<file path="config.mk">
export PLATFORM = ihp-sg13g2
export DESIGN_NAME = lzrw_group_packer
export DESIGN_NICKNAME = d
export VERILOG_FILES = /design/src/rtl/compressor_pkg.sv /design/src/rtl/lzrw_item_buffer.sv /design/src/rtl/lzrw_group_packer.sv
export SDC_FILE = /design/constraint.sdc
export NUM_CORES = 1
export LEC_CHECK = 0
export ABC_CLOCK_PERIOD_IN_PS = 3400
export BUFFER_PORTS_ARGS = -buffer_cell sg13g2_buf_2
export CORE_MARGIN = 20
export CORE_UTILIZATION = 41
export CTS_CLUSTER_SIZE = 8
export DETAILED_ROUTE_END_ITERATION = 10
export RECOVER_POWER = 50
export SLEW_MARGIN = 5
export SYNTH_ARGS = -nofsm -noshare
export SYNTH_HDL_FRONTEND = slang
export SYNTH_HIERARCHICAL = 1
export SYNTH_SLANG_ARGS = --single-unit
</file>
<file path="constraint.sdc">
create_clock -name clock -period 3.4 [get_ports clock]
set_input_delay 0.17 -clock clock [delete_from_list [all_inputs] [get_ports clock]]
set_output_delay 0.17 -clock clock [all_outputs]
set_load 0.01 [all_outputs]
</file>
<file path="src/rtl/compressor_pkg.sv">
// Shared types for the LZRW group packer: buffered item record and packer FSM states.
// Item fields are sized for the widest legal configuration; the packer zero-extends.
package compressor_pkg;

    localparam int unsigned ItemOffsetW = 16;
    localparam int unsigned ItemLenW    = 8;

    typedef struct packed {
        logic                   is_copy;
        logic [7:0]             literal;
        logic [ItemOffsetW-1:0] offset;
        logic [ItemLenW-1:0]    len;
    } item_t;

    typedef enum logic [1:0] {
        StFill,
        StEmitCtrl,
        StEmitItems
    } state_e;

endpackage

</file>
<file path="src/rtl/lzrw_item_buffer.sv">
// Group item register file: one synchronous write port, one asynchronous read index.
module lzrw_item_buffer
    import compressor_pkg::*;
#(
    parameter int unsigned Depth = 16,
    localparam int unsigned IdxW = $clog2(Depth)
) (
    input  logic            clock,
    input  logic            wrEn_i,
    input  logic [IdxW-1:0] wrIdx_i,
    input  item_t           wrItem_i,
    input  logic [IdxW-1:0] rdIdx_i,
    output item_t           rdItem_o
);

    // Pure datapath storage; validity is tracked by the packer's item count.
    item_t mem [Depth];

    always_ff @(posedge clock) begin
        if (wrEn_i) begin
            mem[wrIdx_i] <= wrItem_i;
        end
    end

    assign rdItem_o = mem[rdIdx_i];

endmodule

</file>
<file path="src/rtl/lzrw_group_packer.sv">
// Collects up to GROUP_SIZE literal/copy items, then emits the control bitmap bytes
// followed by the packed items as a byte stream with valid/ready handshaking.
module lzrw_group_packer
    import compressor_pkg::*;
#(
    parameter int unsigned GROUP_SIZE = 16,
    parameter int unsigned OFFSET_W   = 12,
    parameter int unsigned LEN_W      = 4,
    parameter int unsigned MIN_MATCH  = 3
) (
    input  logic                clock,
    input  logic                reset,
    input  logic                in_valid,
    output logic                in_ready,
    input  logic                in_is_copy,
    input  logic [7:0]          in_literal,
    input  logic [OFFSET_W-1:0] in_offset,
    input  logic [LEN_W:0]      in_len,
    input  logic                in_flush,
    input  logic                in_item,
    output logic                out_valid,
    input  logic                out_ready,
    output logic [7:0]          out_data,
    output logic                out_last,
    output logic                flush_done
);

    localparam int unsigned IdxW      = $clog2(GROUP_SIZE);
    localparam int unsigned CntW      = $clog2(GROUP_SIZE + 1);
    localparam int unsigned CtrlBytes = GROUP_SIZE / 8;
    localparam int unsigned CbW       = (CtrlBytes > 1) ? $clog2(CtrlBytes) : 1;

    state_e              stateQ, stateD;
    logic [CntW-1:0]     cntQ, cntD;
    logic [GROUP_SIZE-1:0] ctrlQ, ctrlD;
    logic                flushedQ, flushedD;
    logic [CbW-1:0]      byteIdxQ, byteIdxD;
    logic [IdxW-1:0]     rdIdxQ, rdIdxD;
    logic                halfQ, halfD;
    logic                flushDoneQ, flushDoneD;

    logic                wrEn;
    item_t               wrItem, rdItem;
    logic [ItemOffsetW-1:0] offHi;
    logic [ItemLenW-1:0] lenCode;
    logic [7:0]          copyHi, copyLo;
    logic                lastItem, itemDone, fullNow;

    assign wrItem.is_copy = in_is_copy;
    assign wrItem.literal = in_literal;
    assign wrItem.offset  = ItemOffsetW'(in_offset);
    assign wrItem.len     = ItemLenW'(in_len);

    lzrw_item_buffer #(
        .Depth (GROUP_SIZE)
    ) u_buffer (
        .clock    (clock),
        .wrEn_i   (wrEn),
        .wrIdx_i  (IdxW'(cntQ)),
        .wrItem_i (wrItem),
        .rdIdx_i  (rdIdxQ),
        .rdItem_o (rdItem)
    );

    // Copy encoding: high offset bits above the biased length, then low offset byte.
    assign lenCode  = (rdItem.len - ItemLenW'(MIN_MATCH)) & ItemLenW'((1 << LEN_W) - 1);
    assign offHi    = (rdItem.offset >> 8) << LEN_W;
    assign copyHi   = offHi[7:0] | lenCode;
    assign copyLo   = rdItem.offset[7:0];

    assign lastItem = (rdIdxQ == IdxW'(cntQ - CntW'(1)));
    assign itemDone = !rdItem.is_copy || halfQ;
    assign fullNow  = in_item && (cntQ == CntW'(GROUP_SIZE - 1));
    assign flush_done = flushDoneQ;

    always_comb begin
        stateD     = stateQ;
        cntD       = cntQ;
        ctrlD      = ctrlQ;
        flushedD   = flushedQ;
        byteIdxD   = byteIdxQ;
        rdIdxD     = rdIdxQ;
        halfD      = halfQ;
        flushDoneD = 1'b0;
        wrEn       = 1'b0;
        in_ready   = 1'b0;
        out_valid  = 1'b0;
        out_data   = 8'h00;
        out_last   = 1'b0;

        unique case (stateQ)
            StFill: begin
                in_ready = 1'b1;
                if (in_valid) begin
                    if (in_item) begin
                        wrEn              = 1'b1;
                        ctrlD[IdxW'(cntQ)] = in_is_copy;
                        cntD              = cntQ + CntW'(1);
                    end
                    if (fullNow || (in_flush && (in_item || cntQ != '0))) begin
                        stateD   = StEmitCtrl;
                        flushedD = in_flush;
                        byteIdxD = '0;
                        rdIdxD   = '0;
                        halfD    = 1'b0;
                    end else if (in_flush) begin
                        // Empty group: nothing to emit, acknowledge straight away.
                        flushDoneD = 1'b1;
                    end
                end
            end

            StEmitCtrl: begin
                out_valid = 1'b1;
                out_data  = ctrlQ[{byteIdxQ, 3'b000} +: 8];
                if (out_ready) begin
                    if (byteIdxQ == CbW'(CtrlBytes - 1)) begin
                        stateD = StEmitItems;
                    end else begin
                        byteIdxD = byteIdxQ + CbW'(1);
                    end
                end
            end

            StEmitItems: begin
                out_valid = 1'b1;
                if (rdItem.is_copy) begin
                    out_data = halfQ ? copyLo : copyHi;
                end else begin
                    out_data = rdItem.literal;
                end
                out_last = flushedQ && lastItem && itemDone;
                if (out_ready) begin
                    if (!itemDone) begin
                        halfD = 1'b1;
                    end else begin
                        halfD = 1'b0;
                        if (lastItem) begin
                            stateD     = StFill;
                            cntD       = '0;
                            ctrlD      = '0;
                            flushedD   = 1'b0;
                            flushDoneD = flushedQ;
                        end else begin
                            rdIdxD = rdIdxQ + IdxW'(1);
                        end
                    end
                end
            end

            default: begin
                stateD = StFill;
            end
        endcase
    end

    always_ff @(posedge clock) begin
        if (reset) begin
            stateQ     <= StFill;
            cntQ       <= '0;
            ctrlQ      <= '0;
            flushedQ   <= 1'b0;
            byteIdxQ   <= '0;
            rdIdxQ     <= '0;
            halfQ      <= 1'b0;
            flushDoneQ <= 1'b0;
        end else begin
            stateQ     <= stateD;
            cntQ       <= cntD;
            ctrlQ      <= ctrlD;
            flushedQ   <= flushedD;
            byteIdxQ   <= byteIdxD;
            rdIdxQ     <= rdIdxD;
            halfQ      <= halfD;
            flushDoneQ <= flushDoneD;
        end
    end

endmodule

</file>
==> results of run 1 <==
==> metrics by stage <==
step,total power [mW],area (µm²)
after floorplan,8.03,42300
after global placement,8.22,40700
after detailed placement,8.23,40700
after CTS,12.5,43600
after global routing,12.8,43500
final,12.5,43500
==> flip-flops by register name, summed over array words and instances, names as in the netlist <==
name,cells
u_buffer/mem,400
ctrlQ,16
cntQ,5
rdIdxQ,4
stateQ,2
byteIdxQ,1
flush_done,1
flushedQ,1
halfQ,1
==> power by group through the flow <==
stage	Sequential, mW	Clock [mW]	Combinational [mW]
after floorplan	7.43	0	0.607
after detailed placement	7.47	0	0.760
final	7.41	4.27	0.764
after global placement	7.46	0	0.756
after global routing	7.43	4.49	0.846
after CTS	7.41	4.31	0.768
==> worst reg2reg max path: stages, from the launching register on <==
cell	delay [ns]
dfrbpq_1	0.23
nor2_1	0.21
and3_1	0.32
nand3b_1	0.25
nor3_1	0.83
buf_2	0.38
buf_1	0.21
mux2_2	0.21
==> layout make-up <==
cell class                      instances  area [µm²]  area share
Clock inverter                          1        5.44    0.000125
Clock buffer                           65        2950      0.0677
Tie cell                              431        3130      0.0719
Timing Repair Buffer                  225        1710      0.0394
Multi-Input combinational cell        852       14500       0.333
Sequential cell                       431       21100       0.485
Inverter                               21         114     0.00263
==> worst min-delay path by stage <==
| stage | endpoint | slack, ns | depth (start not counted) |
|---|---|---|---|
| 2_1_floorplan | byteIdxQ | 0.28 | 2 |
| 3_3_place_gp | ctrlQ[0] | 0.30 | 2 |
| 3_5_place_dp | ctrlQ[0] | 0.30 | 2 |
| 4_1_cts | cntQ[4] | 0.01 | 2 |
| 5_1_grt | cntQ[4] | 0.03 | 2 |
| 6_report | cntQ[3] | 0.07 | 2 |
==> cells in the final DEF, fill, tap and decap left out, drive strengths merged, types with 5 or more instances in the layout <==
| cell | count |
|---|---|
| nand2b | 9 |
| dfrbpq | 431 |
| mux4 | 100 |
| nor2b | 12 |
| o21ai | 37 |
| tiehi | 431 |
| a21oi | 32 |
| nand3 | 16 |
| mux2 | 404 |
| a22oi | 64 |
| inv | 22 |
| nor2 | 28 |
| nand2 | 86 |
| nor3 | 16 |
| a21o | 5 |
| a221oi | 13 |
| buf | 290 |
==> metal layers <==
metal,wire [µm],up-vias,global-route usage
Metal1,-,6497,-
Metal4,907,9,0.00121
Metal2,35400,5661,0.171
Metal3,31400,141,0.121
Metal5,79,-,0
==> reports/metrics.csv, run 1 <==
stage;metric;value;unit
clock_tree;CTS Hold Bufs;0;
worst_setup_path;R2R cell count;7;
power_and_ir_drop;leakage power;3450;nW
sta;normalized max-slew margin;0.570;
power_and_ir_drop;Int Pwr;10.5;mW
power_and_ir_drop;pwr dens;286;mW/mm²
yosys;Gate Count Post-Synth;1496;
global_routing;pin count of the biggest net entering global routing;9;
global_routing;first-pass GRT wire length;102000;µm
clock_tree;Post-CTS Resized;0;
worst_setup_path;worst path cell trace;nor2_1, and3_1, nand3b_1, nor3_1, buf_2, buf_1, mux2_2;
place;placed cells;1960;
sta;highest clock rate;362;MHz
clock_tree;# Post-CTS Setup Buffers;0;
finish;Fill cells;5226;
sta;Min Hold Slack;0.0701;ns
clock_tree;later-pin clock latency in the skew report;0.29;ns
worst_setup_path;Critical Path RT;3.57;ns
power_and_ir_drop;Flop pwr share;0.595;
floorplanning;Tapcells;0;
finish;fin cells;2026;
clock_tree;# clock sinks;431;
drt;vias post-DR;12300;
floorplanning;Cell Rows;81;
floorplanning;Die Width;349;µm
drt;DRT Pass-1 Iters;4;
worst_setup_path;worst reg-to-reg setup slack;0.64;ns
floorplanning;IO Count;44;
drt;DR vias/cell;6.08;
hold_path;type of the most critical hold path;in -> reg;
clock_tree;CTS tree;built;
sta;RSZ-0062 raised after global routing;false;
finish;Area growth, synth to finish;11.0;%
drt;DR WL/cell;33.5;µm
finish;share of layout cells above drive strength 1;0.0711;
sta;fin crit period;2.76;ns
power_and_ir_drop;Switching Fraction;0.157;
power_and_ir_drop;Worst VDD drop;0.00366;V
place;dpl ws;0.815;ns
worst_setup_path;Worst Setup EP;u_buffer/mem[1][17];
yosys;Mean Syn Cell Area;26.2;µm²
finish;Util after Layout;0.461;
worst_setup_path;critical path's largest stage delay;0.83;ns
finish;Final #Nets;2057;
power_and_ir_drop;clock power share;0.343;
finish;diodes inserted;0;
drt;DRC;0;
worst_setup_path;Crit Path Category;reg -> reg;
sta;max-fanout violation count;0;
sta;Final Hold Viols;0;
worst_setup_path;CP max stage cell;nor3_1;
drt;antenna-violating nets left;0;
sta;Setup Skew;0.0101;ns
floorplanning;die height;349;µm
place;I/O Buffers;42;
global_routing;initial antenna violation count;0;
power_and_ir_drop;Psw;1.96;mW
sta;setup violators final;0;
clock_tree;Worst-path clk slew;0.03;ns
place;routability congestion estimate;0.467;
global_routing;gr usage total;0.0721;
sta;worst setup margin;0.638;ns
clock_tree;Max clock buf depth;3;
worst_setup_path;CP Capture Type;flop;
global_routing;vias in the first global route;13600;
global_routing;total gr overflow;0;
worst_setup_path;Critical Path AT;2.93;ns
sta;Final Cycle Share;0.812;
place;Detail Placement HPWL;49100;µm
clock_tree;CTS Buf Count;63;
worst_setup_path;reg-to-reg critical path endpoint;u_buffer/mem[1][17];
worst_setup_path;Bufs and invs on worst path;2;
job;Max-cap violations;0;
clock_tree;CTS root buffer;buf_16;
worst_setup_path;Crit Reg-Reg Startpoint;stateQ[1];
run_status;outcome;finished clean;
sta;Max Slew Vio Count;0;
sta;slew at the pin with the worst max-slew slack;1.08;ns
power_and_ir_drop;Gate power share;0.061;
worst_setup_path;Levels on crit path;7;
floorplanning;full die area;0.122;mm²
drt;DR iter-0 viols;465;
drt;final WL;67800;µm
yosys;Yosys warnings;4;
worst_setup_path;CP Launch Type;flop;
clock_tree;H-tree Lvls;3;
yosys;Syn Std Cell Area;0.0392;mm²
floorplanning;starting density of the core;0.415;
worst_setup_path;CP top delay family;simple AND/OR/NAND/NOR gates;
floorplanning;Core Area;0.0945;mm²
worst_setup_path;worst-path fanout max;8;
hold_path;hold path startpoint;reset;
sta;TNS Setup;0;ns
worst_setup_path;CP Launch Point;stateQ[1];
Power figures use the tool's default switching activity.
==> run 2, diff against run 1 <==
--- a/config.mk
+++ b/config.mk
@@ -5,7 +5,7 @@
 export SDC_FILE = /design/constraint.sdc
 export NUM_CORES = 1
 export LEC_CHECK = 0
-export ABC_CLOCK_PERIOD_IN_PS = 3400
+export ABC_CLOCK_PERIOD_IN_PS = 2600
 export BUFFER_PORTS_ARGS = -buffer_cell sg13g2_buf_2
 export CORE_MARGIN = 20
 export CORE_UTILIZATION = 41
==> constraint.sdc (replaced) <==
create_clock -name clock -period 2.6 [get_ports clock]
set_input_delay 0.13 -clock clock [delete_from_list [all_inputs] [get_ports clock]]
set_output_delay 0.13 -clock clock [all_outputs]
set_load 0.01 [all_outputs]
==> reports/metrics.csv, run 2 (synthesis results as in run 1) <==
stage;metric;value;unit
power_and_ir_drop;Int Pwr;13.7;mW
floorplanning;Tapcells;0;
sta;worst setup margin;0.204;ns
clock_tree;Worst-path clk slew;0.03;ns
floorplanning;starting density of the core;0.415;
global_routing;gr usage total;0.0717;
worst_setup_path;Critical Path AT;2.56;ns
power_and_ir_drop;Switching Fraction;0.156;
clock_tree;CTS tree;built;
drt;DR vias/cell;6.06;
worst_setup_path;Bufs and invs on worst path;1;
worst_setup_path;most used cell, CP;nor2_1;
worst_setup_path;CP Launch Type;flop;
worst_setup_path;worst-path fanout max;8;
drt;DR WL/cell;32.8;µm
global_routing;total gr overflow;0;
sta;Min Hold Slack;0.0520;ns
power_and_ir_drop;Psw;2.54;mW
drt;DRC;0;
job;Max-cap violations;0;
worst_setup_path;CP max stage cell;nor2_1;
sta;slew at the pin with the worst max-slew slack;0.785;ns
sta;setup violators final;0;
floorplanning;Core Area;0.0945;mm²
floorplanning;Die Width;349;µm
drt;vias post-DR;12400;
clock_tree;H-tree Lvls;3;
finish;diodes inserted;0;
drt;DR iter-0 viols;490;
power_and_ir_drop;pwr dens;371;mW/mm²
floorplanning;die height;349;µm
power_and_ir_drop;clock power share;0.342;
global_routing;first-pass GRT wire length;102000;µm
sta;Max Slew Vio Count;0;
sta;TNS Setup;0;ns
floorplanning;Cell Rows;81;
finish;share of layout cells above drive strength 1;0.0844;
power_and_ir_drop;Flop pwr share;0.596;
sta;normalized max-slew margin;0.687;
worst_setup_path;Critical Path RT;2.76;ns
finish;Area growth, synth to finish;11.9;%
sta;RSZ-0062 raised after global routing;false;
sta;Final Hold Viols;0;
finish;most common cell after layout, fill and taps aside;tiehi;
clock_tree;Max clock buf depth;3;
clock_tree;CTS root buffer;buf_16;
floorplanning;IO Count;44;
finish;max reg flops;400;
clock_tree;# clock sinks;431;
worst_setup_path;CP top delay family;simple AND/OR/NAND/NOR gates;
worst_setup_path;worst path cell trace;nor2_1, and3_1, nand3b_1, nor2_1, buf_1, mux2_1;
clock_tree;later-pin clock latency in the skew report;0.29;ns
global_routing;vias in the first global route;13700;
floorplanning;full die area;0.122;mm²
sta;Final Cycle Share;0.922;
hold_path;type of the most critical hold path;in -> reg;
finish;commonest non-fill, non-tap cells in the layout;431 x tiehi, 430 x dfrbpq_1, 387 x mux2_1;
global_routing;initial antenna violation count;0;
finish;biggest regs;u_buffer/mem: 400 flops, ctrlQ: 16 flops, cntQ: 5 flops;
run_status;outcome;finished clean;
place;routability congestion estimate;0.472;
place;Detail Placement HPWL;49600;µm
worst_setup_path;Crit Path Category;reg -> reg;
sta;fin crit period;2.40;ns
clock_tree;CTS Buf Count;63;
sta;max-fanout violation count;0;
global_routing;pin count of the biggest net entering global routing;9;
drt;DRT Pass-1 Iters;4;
worst_setup_path;critical path's largest stage delay;0.67;ns
power_and_ir_drop;Worst VDD drop;0.0124;V
drt;final WL;67300;µm
worst_setup_path;CP Capture Type;flop;
place;I/O Buffers;42;
place;dpl ws;0.340;ns
place;Placed Area;0.0410;mm²
finish;Final #Nets;2080;
sta;highest clock rate;417;MHz
finish;Biggest register;u_buffer/mem;
power_and_ir_drop;leakage power;3440;nW
drt;antenna-violating nets left;0;
sta;Setup Skew;0.00746;ns
finish;Final Instance Area;0.0439;mm²
power_and_ir_drop;Gate power share;0.062;
run 2: worst paths after layout:
kind                              startpoint             endpoint  slack [ns]  cells after the start
worst min register to register     ctrlQ[10]            ctrlQ[10]        0.31                      2
worst max register to register     stateQ[1]   u_buffer/mem[6][9]        0.20                      6
worst min-delay path            in_offset[3]  u_buffer/mem[2][11]        0.05                      2
worst max-delay path               stateQ[1]   u_buffer/mem[6][9]        0.20                      6
run 2: repair_timing:
item / 4_1_cts / 5_1_grt
setup endpoints to repair: 0 / 6
hold buffers: 5 / 0
resized for setup: 0 / 5
endpoints found under the hold margin: 9 / 0
setup buffers: 0 / 0
run 2: cell type report:
class,instances,area (µm²)
multi-input combinational,852,14500
tie,431,3130
fill,5202,50600
inverter,21,114
timing repair buffer,248,2050
sequential,431,21100
clock buffer,65,2950
clock inverter,1,5.44
run 2: routing by layer:
| layer | up-vias | GRT usage | routed length, µm |
|---|---|---|---|
| Metal5 | - | 0 | 0 |
| Metal4 | 0 | 0.000485 | 905 |
| Metal3 | 130 | 0.123 | 31700 |
| Metal2 | 5754 | 0.167 | 34700 |
| Metal1 | 6542 | - | - |
run 2: power groups by stage:
stage               Sequential, mW  Combinational [mW]  Clock, mW
CTS                           9.69                1.01       5.63
detailed placement            9.77               0.997          0
finish                        9.70                1.00       5.57
floorplan                     9.71               0.794          0
global route                  9.72                1.12       5.85
global placement              9.75               0.988          0
run 2: per-stage QoR:
stage               utilization  total power [mW]  cells
floorplan                     -              10.5   1925
finish                    0.464              16.3   2049
CTS                       0.466              16.3   2049
global placement          0.434              10.7   1978
global route              0.464              16.7   2049
detailed placement        0.434              10.8   1978
==> run 3, diff against run 2 <==
--- a/config.mk
+++ b/config.mk
@@ -7,12 +7,12 @@
 export LEC_CHECK = 0
 export ABC_CLOCK_PERIOD_IN_PS = 2600
 export BUFFER_PORTS_ARGS = -buffer_cell sg13g2_buf_2
-export CORE_MARGIN = 20
+export CORE_MARGIN = 25
 export CORE_UTILIZATION = 41
 export CTS_CLUSTER_SIZE = 8
 export DETAILED_ROUTE_END_ITERATION = 10
 export RECOVER_POWER = 50
-export SLEW_MARGIN = 5
+export SLEW_MARGIN = 40
 export SYNTH_ARGS = -nofsm -noshare
 export SYNTH_HDL_FRONTEND = slang
 export SYNTH_HIERARCHICAL = 1
==> reports/metrics.csv, run 3 (synthesis results as in run 1) <==
stage;metric;value;unit
drt;DR iter-0 viols;551;
global_routing;gr usage total;0.0684;
clock_tree;CTS Hold Bufs;0;
finish;share of layout cells above drive strength 1;0.0877;
sta;RSZ-0062 raised after global routing;false;
sta;fin crit period;2.44;ns
drt;vias post-DR;12300;
hold_path;type of the most critical hold path;in -> reg;
finish;Fill cells;5236;
sta;TNS Setup;0;ns
sta;highest clock rate;410;MHz
finish;commonest non-fill, non-tap cells in the layout;431 x tiehi, 430 x dfrbpq_1, 387 x mux2_1;
worst_setup_path;Crit Path Category;reg -> reg;
place;Detail Placement HPWL;49100;µm
power_and_ir_drop;pwr dens;372;mW/mm²
clock_tree;# clock sinks;431;
sta;slew at the pin with the worst max-slew slack;0.984;ns
floorplanning;Cell Rows;81;
sta;Max Slew Vio Count;0;
floorplanning;full die area;0.129;mm²
sta;Setup Skew;0.00970;ns
worst_setup_path;worst-path fanout max;8;
worst_setup_path;CP Launch Point;stateQ[1];
worst_setup_path;CP max stage cell;nor3_1;
clock_tree;H-tree Lvls;3;
floorplanning;Core Area;0.0945;mm²
worst_setup_path;reg-to-reg critical path endpoint;u_buffer/mem[12][17];
global_routing;initial antenna violation count;0;
finish;Final #Nets;2060;
sta;setup violators final;0;
place;I/O Buffers;42;
worst_setup_path;Crit Reg-Reg Startpoint;stateQ[1];
drt;DRC;0;
drt;final WL;67800;µm
worst_setup_path;worst path cell trace;nor2_1, and3_1, nand2b_2, nor3_1, buf_1, mux2_1;
hold_path;WHS Path Cells;2;
floorplanning;die height;359;µm
clock_tree;CTS tree;built;
finish;Biggest register;u_buffer/mem;
run_status;outcome;finished clean;
worst_setup_path;R2R cell count;6;
clock_tree;Max clock buf depth;3;
clock_tree;Worst-path clk slew;0.03;ns
global_routing;total gr overflow;0;
floorplanning;starting density of the core;0.415;
worst_setup_path;Worst Setup EP;u_buffer/mem[12][17];
global_routing;vias in the first global route;13600;
drt;DR vias/cell;6.06;
sta;worst setup margin;0.161;ns
worst_setup_path;CP Launch Type;flop;
clock_tree;Post-CTS Resized;0;
sta;normalized max-slew margin;0.608;
clock_tree;CTS root buffer;buf_16;
job;Max-cap violations;0;
sta;max-fanout violation count;0;
drt;DR WL/cell;33.4;µm
power_and_ir_drop;Worst VDD drop;0.00586;V
finish;biggest regs;u_buffer/mem: 400 flops, ctrlQ: 16 flops, cntQ: 5 flops;
worst_setup_path;Critical Path RT;2.76;ns
floorplanning;Die Width;359;µm
place;routability congestion estimate;0.458;
worst_setup_path;CP Capture Type;flop;
floorplanning;IO Count;44;
finish;Area growth, synth to finish;11.4;%
floorplanning;Tapcells;0;
finish;diodes inserted;0;
place;dpl ws;0.337;ns
clock_tree;# Post-CTS Setup Buffers;0;
drt;DRT Pass-1 Iters;4;
clock_tree;later-pin clock latency in the skew report;0.29;ns
finish;max reg flops;400;
worst_setup_path;critical path's largest stage delay;0.78;ns
finish;most common cell after layout, fill and taps aside;tiehi;
power_and_ir_drop;leakage power;3440;nW
global_routing;pin count of the biggest net entering global routing;9;
global_routing;first-pass GRT wire length;102000;µm
worst_setup_path;worst reg-to-reg setup slack;0.16;ns
drt;antenna-violating nets left;0;
clock_tree;CTS Buf Count;63;
sta;Final Hold Viols;0;
worst_setup_path;Critical Path AT;2.60;ns
sta;Final Cycle Share;0.938;
==> run 3: changes by cell type in the layout (fill, tap and decap cells not counted), sizes merged <==
cell,delta
buf,-15
dlygate4sd3,-5
==> run 3: final cells by class <==
| class | instances | area (µm²) | share of cell area |
|---|---|---|---|
| Multi-Input combinational cell | 852 | 14500 | 0.332 |
| Sequential cell | 431 | 21100 | 0.483 |
| Tie cell | 431 | 3130 | 0.0716 |
| Clock buffer | 65 | 2950 | 0.0675 |
| Clock inverter | 1 | 5.44 | 0.000125 |
| Inverter | 21 | 114 | 0.00262 |
| Timing Repair Buffer | 228 | 1870 | 0.0427 |
==> run 3: how the worst min path moves through the flow <==
stage                           endpoint  slack [ns]     startpoint
global route         u_buffer/mem[2][10]       0.006   in_offset[2]
CTS                             flushedQ       0.005       in_flush
floorplan                       byteIdxQ        0.24      out_ready
detailed placement              ctrlQ[1]        0.30       ctrlQ[1]
global placement                ctrlQ[0]        0.30       ctrlQ[0]
finish              u_buffer/mem[10][19]        0.05  in_offset[11]
==> run 3: metrics by stage <==
stage / cells / power, mW / hold slack, ns / area [µm²] / utilization
floorplan: 1925 / 10.5 / 0.236 / 42300 / -
global route: 2029 / 16.7 / 0.00622 / 43700 / 0.462
finish: 2029 / 16.2 / 0.0495 / 43700 / 0.462
CTS: 2029 / 16.3 / 0.00473 / 43800 / 0.463
global placement: 1963 / 10.7 / 0.299 / 40800 / 0.432
detailed placement: 1963 / 10.8 / 0.303 / 40800 / 0.432
==> run 3: critical path: cells and delay by family (launching register included) <==
family	cells	cell delay, ns
simple gates	4	1.44
buf+inv	1	0.41
flops	1	0.23
mux	1	0.22
==> run 3: routing by layer <==
layer   global-route usage  vias to the layer above  wire length [µm]
Metal2               0.162                     5705             35400
Metal4           0.0000656                        0               601
Metal1                   -                     6494                 -
Metal3               0.116                      103             31800
Metal5                   0                        -                 0
==> run 3: power breakdown <==
group / total [mW] / switching, mW / internal [mW]
Combinational: 0.994 / 0.463 / 0.531
Sequential: 9.70 / 0.142 / 9.55
Clock: 5.54 / 1.91 / 3.63
Total: 16.2 / 2.51 / 13.7
